**src/rtl/mem_bus_arbiter.sv**
```systemverilog
// ---------------------------------------------------------------------------
// mem_bus_arbiter
//   Shares one memory bus between two cache requesters (port 0 = icache,
//   port 1 = dcache). Only one transaction is outstanding at a time, and a
//   tie goes to the port that was not granted last (round-robin). The winning
//   request is latched onto the mem_* outputs. After MEM_LATENCY cycles the
//   read data is captured, and the winner receives a one-cycle ready pulse.
//
// Ports
//   clk, reset                   clock, synchronous active-high reset
//   reqN_valid                   request from port N; held until ready is seen
//   reqN_address                 word address for port N
//   reqN_write_data              store data for port N
//   reqN_write_enable            1 = write, 0 = read
//   reqN_ready                   one-cycle completion pulse to port N
//   reqN_read_data               last read result for port N
//   mem_address/mem_write_data   memory bus address and store data
//   mem_write_enable             write strobe, first BUSY cycle of a write only
//   mem_read_data                memory bus read data
//   busy                         high while a transaction is in BUSY or RESP
// ---------------------------------------------------------------------------
module mem_bus_arbiter #(
  parameter int ADDR_W      = 32,
  parameter int DATA_W      = 32,
  parameter int MEM_LATENCY = 1
) (
  input  logic              clk,
  input  logic              reset,
  input  logic              req0_valid,
  input  logic [ADDR_W-1:0] req0_address,
  input  logic [DATA_W-1:0] req0_write_data,
  input  logic              req0_write_enable,
  output logic              req0_ready,
  output logic [DATA_W-1:0] req0_read_data,
  input  logic              req1_valid,
  input  logic [ADDR_W-1:0] req1_address,
  input  logic [DATA_W-1:0] req1_write_data,
  input  logic              req1_write_enable,
  output logic              req1_ready,
  output logic [DATA_W-1:0] req1_read_data,
  output logic [ADDR_W-1:0] mem_address,
  output logic [DATA_W-1:0] mem_write_data,
  output logic              mem_write_enable,
  input  logic [DATA_W-1:0] mem_read_data,
  output logic              busy
);

  typedef enum logic [1:0] {
    IDLE = 2'd0,
    BUSY = 2'd1,
    RESP = 2'd2
  } state_t;

  // The counter only has to hold MEM_LATENCY-1.
  localparam int CNT_W = (MEM_LATENCY > 1) ? $clog2(MEM_LATENCY) : 1;
  localparam logic [CNT_W-1:0] CNT_LOAD = CNT_W'(MEM_LATENCY - 1);

  state_t            state_r;
  state_t            next_state_s;
  logic              last_grant_r;
  logic              winner_r;
  logic              txn_write_r;
  logic [CNT_W-1:0]  cnt_r;
  logic              grant_s;
  logic              grant_port_s;
  logic [ADDR_W-1:0] sel_address_s;
  logic [DATA_W-1:0] sel_write_data_s;
  logic              sel_write_enable_s;

  // State register.
  always_ff @(posedge clk) begin
    if (reset) begin
      state_r <= IDLE;
    end else begin
      state_r <= next_state_s;
    end
  end

  // Next state and grant decision. On a tie the port that did not win last
  // time is chosen, so a waiting port is never starved.
  always_comb begin
    next_state_s = state_r;
    grant_s      = 1'b0;
    grant_port_s = 1'b0;
    case (state_r)
      IDLE: begin
        if (req0_valid && req1_valid) begin
          grant_s      = 1'b1;
          grant_port_s = ~last_grant_r;
        end else if (req0_valid) begin
          grant_s      = 1'b1;
          grant_port_s = 1'b0;
        end else if (req1_valid) begin
          grant_s      = 1'b1;
          grant_port_s = 1'b1;
        end else begin
          grant_s      = 1'b0;
          grant_port_s = 1'b0;
        end
        if (grant_s) begin
          next_state_s = BUSY;
        end else begin
          next_state_s = IDLE;
        end
      end
      BUSY: begin
        if (cnt_r == '0) begin
          next_state_s = RESP;
        end else begin
          next_state_s = BUSY;
        end
      end
      RESP: begin
        next_state_s = IDLE;
      end
      default: begin
        next_state_s = IDLE;
      end
    endcase
  end

  // Route the request fields of the port that would be granted.
  always_comb begin
    sel_address_s      = req0_address;
    sel_write_data_s   = req0_write_data;
    sel_write_enable_s = req0_write_enable;
    if (grant_port_s) begin
      sel_address_s      = req1_address;
      sel_write_data_s   = req1_write_data;
      sel_write_enable_s = req1_write_enable;
    end else begin
      sel_address_s      = req0_address;
      sel_write_data_s   = req0_write_data;
      sel_write_enable_s = req0_write_enable;
    end
  end

  // Bus drive, latency counting, read capture and the ready pulse. The write
  // strobe and the ready pulses default low, so each is high for one cycle.
  always_ff @(posedge clk) begin
    if (reset) begin
      last_grant_r     <= 1'b1;
      winner_r         <= 1'b0;
      txn_write_r      <= 1'b0;
      cnt_r            <= '0;
      mem_address      <= '0;
      mem_write_data   <= '0;
      mem_write_enable <= 1'b0;
      req0_ready       <= 1'b0;
      req1_ready       <= 1'b0;
      req0_read_data   <= '0;
      req1_read_data   <= '0;
      busy             <= 1'b0;
    end else begin
      mem_write_enable <= 1'b0;
      req0_ready       <= 1'b0;
      req1_ready       <= 1'b0;
      busy             <= (next_state_s != IDLE);
      case (state_r)
        IDLE: begin
          if (grant_s) begin
            winner_r         <= grant_port_s;
            last_grant_r     <= grant_port_s;
            txn_write_r      <= sel_write_enable_s;
            cnt_r            <= CNT_LOAD;
            mem_address      <= sel_address_s;
            mem_write_data   <= sel_write_data_s;
            mem_write_enable <= sel_write_enable_s;
          end
        end
        BUSY: begin
          if (cnt_r == '0) begin
            // Writes leave the read-data register of the winner untouched.
            if (!txn_write_r) begin
              if (winner_r) begin
                req1_read_data <= mem_read_data;
              end else begin
                req0_read_data <= mem_read_data;
              end
            end
            if (winner_r) begin
              req1_ready <= 1'b1;
            end else begin
              req0_ready <= 1'b1;
            end
          end else begin
            cnt_r <= cnt_r - CNT_W'(1);
          end
        end
        RESP: begin
          cnt_r <= '0;
        end
        default: begin
          cnt_r <= '0;
        end
      endcase
    end
  end

endmodule

```
**config.mk**
```make
export PLATFORM = asap7
export DESIGN_NAME = mem_bus_arbiter
export DESIGN_NICKNAME = d
export VERILOG_FILES = /design/src/rtl/mem_bus_arbiter.sv
export SDC_FILE = /design/constraint.sdc
export NUM_CORES = 1
export LEC_CHECK = 0
export BUFFER_PORTS_ARGS = -buffer_cell BUFx2_ASAP7_75t_R
export CAP_MARGIN = 20
export CORE_ASPECT_RATIO = 1.4
export CORE_UTILIZATION = 45
export CORNER = TC
export DETAILED_ROUTE_END_ITERATION = 6
export PLACE_DENSITY = 0.76
export SYNTH_ARGS = -nofsm -noshare
export SYNTH_HDL_FRONTEND = slang
export SYNTH_SLANG_ARGS = --single-unit
```
**constraint.sdc**
```tcl
# times in ps, capacitances in fF
create_clock -name clk -period 450 [get_ports clk]
set_clock_uncertainty 20 [all_clocks]
set_input_delay 112.5 -clock clk [delete_from_list [all_inputs] [get_ports clk]]
set_output_delay 112.5 -clock clk [all_outputs]
set_load 2 [all_outputs]
```
Yosys cells after proc, flatten, opt, wreduce, memory -nomap -nowiden
Cells that the tools add are included.

operators by class
  add/sub/neg operators = 1
  reduce and logical (&&, ||, !) cells = 8
  bitwise operators = 7
  multiplexer cells = 19
  equal/unequal tests = 2

operators with widths
  cell                   number
  $mux W32               2
  $mux W1                14
  $reduce_and A4 Y1      2
  $not A1 Y1             7
  $reduce_or A3 Y1       2
  $pmux W2 S2            1
  $eq A2 B1 Y1 const B   1
  $logic_not A2 Y1       1
  $mux W2                1
  $ne A2 B2 Y1 const B   1
  $pmux W1 S2            1
  $reduce_and A2 Y1      1
  $reduce_bool A2 Y1     1
  $logic_and A1 B1 Y1    1
  $sub A1 B1 Y1 const B  1

storage, ports and cells
  bits of input ports = 166
  output and inout bits = 132
  bits in registers = 138
  logic and storage cells = 50

Logic depth before layout (Yosys ltp)
Gate-level depths: netlist of run 1.

  depth in word-level cells = 7
  depth in mapped cells = 6

Worst setup path after synthesis of run 1
OpenSTA, ideal clock, no wires.

  path type = in2reg
  start point = input port req1_valid
  end point = register mem_write_data[13]
  stages = 6
  required time = 411.3 ps
  arrival = 248.2 ps
  buffers on the path = 2
  path slack = 163.1 ps
  cell sequence = AND3x4 -> OAI21x1 -> BUFx3 -> BUFx3 -> AO21x1 -> AO22x2

on the way
  word-level cells in the longest chain between the ends = 6
  elaborated cells on any way between the ends = 11
  classes of those cells = mux: 9; reduce/logical: 2

ends and longest elaborated chain
  element                             RTL line  text
  start: declaration                  35        input logic req1_valid,
  $mux W1                             93        end else if (req1_valid) begin
  $mux W1                             90        end else if (req0_valid) begin
  $mux W1                             87        if (req0_valid && req1_valid) begin
  $mux W1 (2 in series)               85        case (state_r)
  $reduce_and A2 Y1 (no source line)  n/a
  end signal: assignment              167       mem_write_data <= sel_write_data_s;
  end: declaration                    42        output logic [DATA_W-1:0] mem_write_data,

Parallel ways exist; a longest one is shown, timed or not. The select of a mux whose other input is x is not followed.
A chain may end at the register's enable or synchronous reset.

Worst setup path after layout of run 1
  start point = register state_r[0]
  end point = register mem_write_data[5]

on the way
  word-level cells in the longest chain between the ends = 3
  elaborated cells on any way between the ends = 5
  classes of those cells = mux: 3; reduce/logical: 2

ends and longest elaborated chain
  element                                               RTL line  text
  start: declaration                                    58        state_t state_r;
  start signal: assignment                              75        state_r <= next_state_s;
  $logic_not A2 Y1 *                                    85, 159
  $mux W1                                               85
  $mux W32 / $reduce_and A2 Y1 (equally long branches)  n/a

Mark *: on every way between the ends. The rest lies on a longest branch, timed or not.

==> impl_metrics.csv, run 1 <==
group,metric,value,unit
run_status,outcome,"finished clean",
grt,grt_overflow,0,
synthesis,ys_types,19,
clocking,root_buffer,"BUFx4",
critical_path,worstPathArrival,413,ps
sta,tns,0,ps
grt,grt_pass1_vias,6695,
sta,relSlewSlack,29.25,%
finish,diodes,0,
critical_path,cp_slowest_cell,"DFFHQNx1",
place,place_ws,62.67,ps
sta,worst_slack,93.71,ps
min_path,hold_path_depth,2,
sta,finalCritPeriodShare,79.17,%
drt,avgViaCountPerCell,6.670,
pwr,p_per_area,9022,mW/mm2
synthesis,synth-compound-area-share,34.28,%
synthesis,synth_fa_ha_area_share,0,%
finish,final_core_util,59.73,%
synthesis,synth_area_leaders,"DFFHQNx1 45%, OA211x2 17%, AO22x2 8.7%, INVx1 6.8%, AO21x1 6.5%",
floorplan,die-area,258.5,um2
place,dp.cells,1046,
drt,firstDrtPassIters,4,
critical_path,crit_fanout,52,
critical_path,critPathKind,"reg2reg",
sta,fmax,2807,MHz
place,dpl.hpwl,1590,um
critical_path,cp-end-kind,"register",
finish,layoutNonFillerInstCount,1078,
clocking,htreeDepth,4,
grt,grt_util_all_layers,10.05,%
finish,layout-drive-gt1-share,55.54,%
synthesis,ys_ff_latch,137,
drt,drc,0,
place,place_congestion,0.5798,
floorplan,die_y,18.63,um
finish,nFillCells,1023,
floorplan,rows,61,
run,cap_violations,0,
sta,min_period,356.3,ps
floorplan,die_width,13.88,um
finish,nets,1109,
pwr,p_leak,108.8,nW
synthesis,syn_avg_cell_area,0.1307,um2
sta,setup_violations,0,
place,io_buffers,297,
synthesis,syn_nets,846,
pwr,peakVddDrop,3.949,mV
drt,drt-total-wl,2203,um
critical_path,critPathMaxStageDelay,72,ps
critical_path,path_cells,"AND3x4, OAI21x1, BUFx10, AO21x1, AO22x2",
critical_path,rr_startpoint,"state_r[0]",
clocking,clk_pin_slew,16,ps
critical_path,critPathLaunchType,"register",
synthesis,syn_area,88.88,um2
clocking,cts_made_buffers,17,
critical_path,rr_worst_depth,5,
sta,worstMarginPinSlew,226.4,ps
floorplan,start_util,45.63,%
min_path,hold_class,"in2reg",
drt,vias,7190,
finish,areaGrowthSynthToFinish,30.89,%
synthesis,yosysTopAreaCell,"DFFHQNx1",
grt,grt_pass1_wl,3328,um
critical_path,cp.required,506,ps
synthesis,yosys_warnings,1,
drt,wl_per_cell,2.044,um
synthesis,synth-xor-area-share,0,%
place,dpl_cell_area,109.8,um2
synthesis,synth_comb_area_leader,"compound AO/OA/AOI/OAI gates",
grt,grt_max_degree,67,
sta,grt_setup_unrepaired,"no",
clocking,cts_sinks,137,
clocking,cts_resized,0,
clocking,cts_hold_buffers,0,
critical_path,crit_path_start,"state_r[0]",
finish,stdcell_area,116.3,um2
drt,drt_iter0_markers,129,
floorplan,core_region_area,194.8,um2
min_path,holdCritStartpoint,"mem_read_data[8]",
clocking,cts_tree,"built",
synthesis,netlist_instances,680,
clocking,clkLatencyLatePin,83,ps
synthesis,synthSimpleGateAreaFrac,7.759,%
finish,final_cell_mix,"297 x BUFx2, 138 x INVx1, 136 x DFFHQNx1",
clocking,cts_setup_buffers,0,
finish,layout_commonest_cell,"BUFx2",
synthesis,synth_top_area_share,44.95,%
clocking,max-clock-path-buffers,2,
sta,finalHoldViolations,0,
floorplan,pin_count,298,
drt,final_antenna_net_count,0,
synthesis,ys_seq_area_share,44.95,%
sta,slew_violations,0,
==> routing by layer <==
layer  up-vias  GRT usage [%]  wire length, um
M1        2840              -                -
M2        3635          21.04              776
M3         559          17.67              925
M4         154          6.775              347
M5           2          4.712              153
M6           0              0                0
M7           -              0                0
==> cell usage after synthesis <==
cell        n
AND2x2      4
AND3x1      1
AND3x4      1
AND4x1      1
AO21x1     66
AO22x1     12
AO22x2     53
BUFx2      40
BUFx3      14
BUFx4f      4
BUFx6f      6
DFFHQNx1  137
INVx1     139
NAND2x1    64
NOR2x1      3
OA211x2   130
OAI21x1     2
OR2x2       1
OR4x1       2
==> sequential cells by signal (all words and copies together) (netlist names) <==
signal / flops
busy: 1
last_grant_r: 1
mem_address: 32
mem_write_data: 32
mem_write_enable: 1
req0_read_data: 32
req0_ready: 1
req1_read_data: 32
req1_ready: 1
state_r: 2
txn_write_r: 1
winner_r: 1
==> stage by stage <==
step                       power, W  hold WS (ps)
after CTS                  0.001055         38.88
final                      0.001050         41.28
after global placement    0.0006336         44.98
after detailed placement  0.0006349         44.44
after global routing       0.001076         35.36
after floorplan           0.0005739         42.78
==> report_power, final <==
part	internal, W	switching, W
registers	0.000408	0.0000139
logic	0.000103	0.0000987
clock network	0.000270	0.000156
total	0.000781	0.000268
==> cell type report <==
| type | count | area [um2] | area share (%) |
|---|---|---|---|
| clock inverters | 8 | 0.9477 | 0.8146 |
| inverters | 139 | 6.094 | 5.239 |
| multi-input cells | 340 | 37.37 | 32.12 |
| well taps | 122 | 3.558 | 3.058 |
| clock buffers | 24 | 5.555 | 4.775 |
| flip-flops and latches | 137 | 39.96 | 34.35 |
| repair buffers | 308 | 22.85 | 19.64 |
==> critical path: cells and delay by family (launching register included) <==
family / cells / cell delay [ps]
AOI/OAI and AO/OA: 3 / 119
buffers and inverters: 1 / 53
DFF: 1 / 72
and+or+nand+nor: 1 / 56
==> kinds of logic (layout without fill, tap and decap cells) <==
logic type	Yosys count	in the layout
AO/OA/AOI/OAI	263	263
buffers and inverters	203	479
flip-flops	137	137
AND/OR/NAND/NOR	77	77
==> path summary, 6_finish.rpt <==
kind,to,slack (ps)
worst min-delay path,req0_read_data[8],41
worst max-delay path,mem_write_data[5],94
worst min register to register,req0_ready,41
worst max register to register,mem_write_data[5],94
No activity file was read; power rests on OpenSTA's default activity.
==> inputs of run 2 (changes only) <==
==> constraint.sdc (replaced) <==
# times in ps, capacitances in fF
create_clock -name clk -period 350 [get_ports clk]
set_clock_uncertainty 20 [all_clocks]
set_input_delay 87.5 -clock clk [delete_from_list [all_inputs] [get_ports clk]]
set_output_delay 87.5 -clock clk [all_outputs]
set_load 2 [all_outputs]
==> run 2 against run 1 <==
  * Routed wire length about the same
  * Setup slack worse by 37 ps
  * Clock power grew 42%
  * Critical path depth stayed put
  * Non-clock buffer count rose by 1
  * Sequential share of layout area decreased by 0.32 points
  * Sequential cell count is the same
  * Sequential power is 28% higher
  * Total power rose by 34%
  * Core utilization grew 0.56 points
  * Register-to-register slack worse by 37 ps
==> impl_metrics.csv, run 2 (same netlist as run 1, synthesis figures left out) <==
group,metric,value,unit
critical_path,r2r_setup_slack,57,ps
grt,grt_overflow,0,
critical_path,path_delay_family,"simple AND/OR/NAND/NOR gates",
floorplan,core_region_area,194.8,um2
clocking,cts_hold_buffers,0,
critical_path,critPathMaxStageDelay,69,ps
drt,avgViaCountPerCell,6.732,
finish,stdcell_area,117.4,um2
floorplan,start_util,45.63,%
run_status,outcome,"finished clean",
clocking,clkLatencyLatePin,82,ps
pwr,p_per_area,11980,mW/mm2
grt,grt_max_degree,67,
sta,relSlewSlack,54.46,%
drt,drt_iter0_markers,156,
floorplan,pin_count,298,
sta,finalHoldViolations,0,
critical_path,crit_fanout,64,
grt,grt_pass1_vias,6785,
finish,diodes,0,
critical_path,cp-end-kind,"register",
drt,vias,7264,
drt,final_antenna_net_count,0,
critical_path,crit_path_start,"state_r[1]",
floorplan,die_y,18.63,um
grt,grt_util_all_layers,10.11,%
sta,worst_slack,57.16,ps
critical_path,critPathLaunchType,"register",
sta,min_period,292.8,ps
clocking,max-clock-path-buffers,2,
clocking,cts_tree,"built",
critical_path,cp.required,398,ps
drt,firstDrtPassIters,4,
place,place_ws,39.39,ps
critical_path,worstSetupPathDepth,5,
place,dpl_cell_area,110.2,um2
place,place_congestion,0.5672,
critical_path,worstPathArrival,341,ps
finish,nets,1110,
grt,grt_pass1_wl,3352,um
pwr,peakVddDrop,4.751,mV
critical_path,path_cells,"INVx1, OR4x1, BUFx6f, NAND2x1, OA211x2",
critical_path,critPathKind,"reg2reg",
sta,setup_violations,0,
finish,layout_commonest_cell,"BUFx2",
pwr,finalPower,0.001407,W
sta,finalCritPeriodShare,83.67,%
sta,fmax,3415,MHz
run,cap_violations,0,
finish,final_cell_mix,"297 x BUFx2, 138 x INVx1, 136 x DFFHQNx1",
sta,tns,0,ps
clocking,cts_sinks,137,
finish,layout-drive-gt1-share,55.59,%
finish,areaGrowthSynthToFinish,32.12,%
critical_path,cp_slowest_cell,"DFFHQNx1",
floorplan,die-area,258.5,um2
min_path,hold_class,"in2reg",
clocking,root_buffer,"BUFx4",
floorplan,die_width,13.88,um
critical_path,rr_worst_depth,5,
drt,drc,0,
sta,worstMarginPinSlew,145.7,ps
clocking,cts_setup_buffers,0,
sta,grt_setup_unrepaired,"no",
clocking,clk_pin_slew,16,ps
clocking,htreeDepth,4,
floorplan,rows,61,
critical_path,crit_path_end,"req1_read_data[28]",
pwr,p_leak,110.8,nW
critical_path,crit_buf_inv,2,
sta,slew_violations,0,
drt,drt-total-wl,2201,um
clocking,cts_resized,0,
critical_path,rr_startpoint,"state_r[1]",
place,io_buffers,297,
drt,wl_per_cell,2.040,um
clocking,cts_made_buffers,17,
critical_path,r2r_end,"req1_read_data[28]",
place,dpl.hpwl,1570,um
-- run 2: layout make-up --
| class | instances | area (um2) |
|---|---|---|
| Inverter | 139 | 6.094 |
| Tap cell | 122 | 3.558 |
| Sequential cell | 137 | 39.96 |
| Clock inverter | 5 | 0.7290 |
| Fill cell | 1034 | 77.35 |
| Clock buffer | 27 | 6.488 |
| Multi-Input combinational cell | 340 | 37.37 |
| Timing Repair Buffer | 309 | 23.23 |
-- run 2: power by group --
part	internal [W]	switching (W)	leakage, nW
combinational	0.000134	0.000128	69.6
clock	0.000403	0.000200	10.6
sequential	0.000524	0.0000180	30.7
total	0.00106	0.000346	111
-- run 2: worst min path at each step --
stage | startpoint | to | slack (ps) | cells after the start
2_1_floorplan | winner_r | req0_ready | 43 | 1
3_3_place_gp | winner_r | req0_ready | 45 | 1
3_5_place_dp | mem_address[1] | mem_address[1] | 45 | 2
4_1_cts | mem_read_data[8] | req0_read_data[8] | 15 | 2
5_1_grt | mem_read_data[15] | req0_read_data[15] | 11 | 2
6_report | mem_read_data[8] | req1_read_data[8] | 16 | 2
-- run 2: metal layers --
metal  routed length (um)  track usage (%)
M7                      0                0
M2                    766            21.06
M6                      0                0
M5                    147            4.982
M3                    923            17.70
M4                    363            6.759
-- run 2: through the flow --
step	hold slack, ps	std cells	util (%)
final	16.16	1079	60.29
after global routing	11.22	1079	60.29
after CTS	14.56	1079	60.29
after detailed placement	45.40	1047	56.58
after global placement	44.81	1047	56.58
after floorplan	42.78	680	-
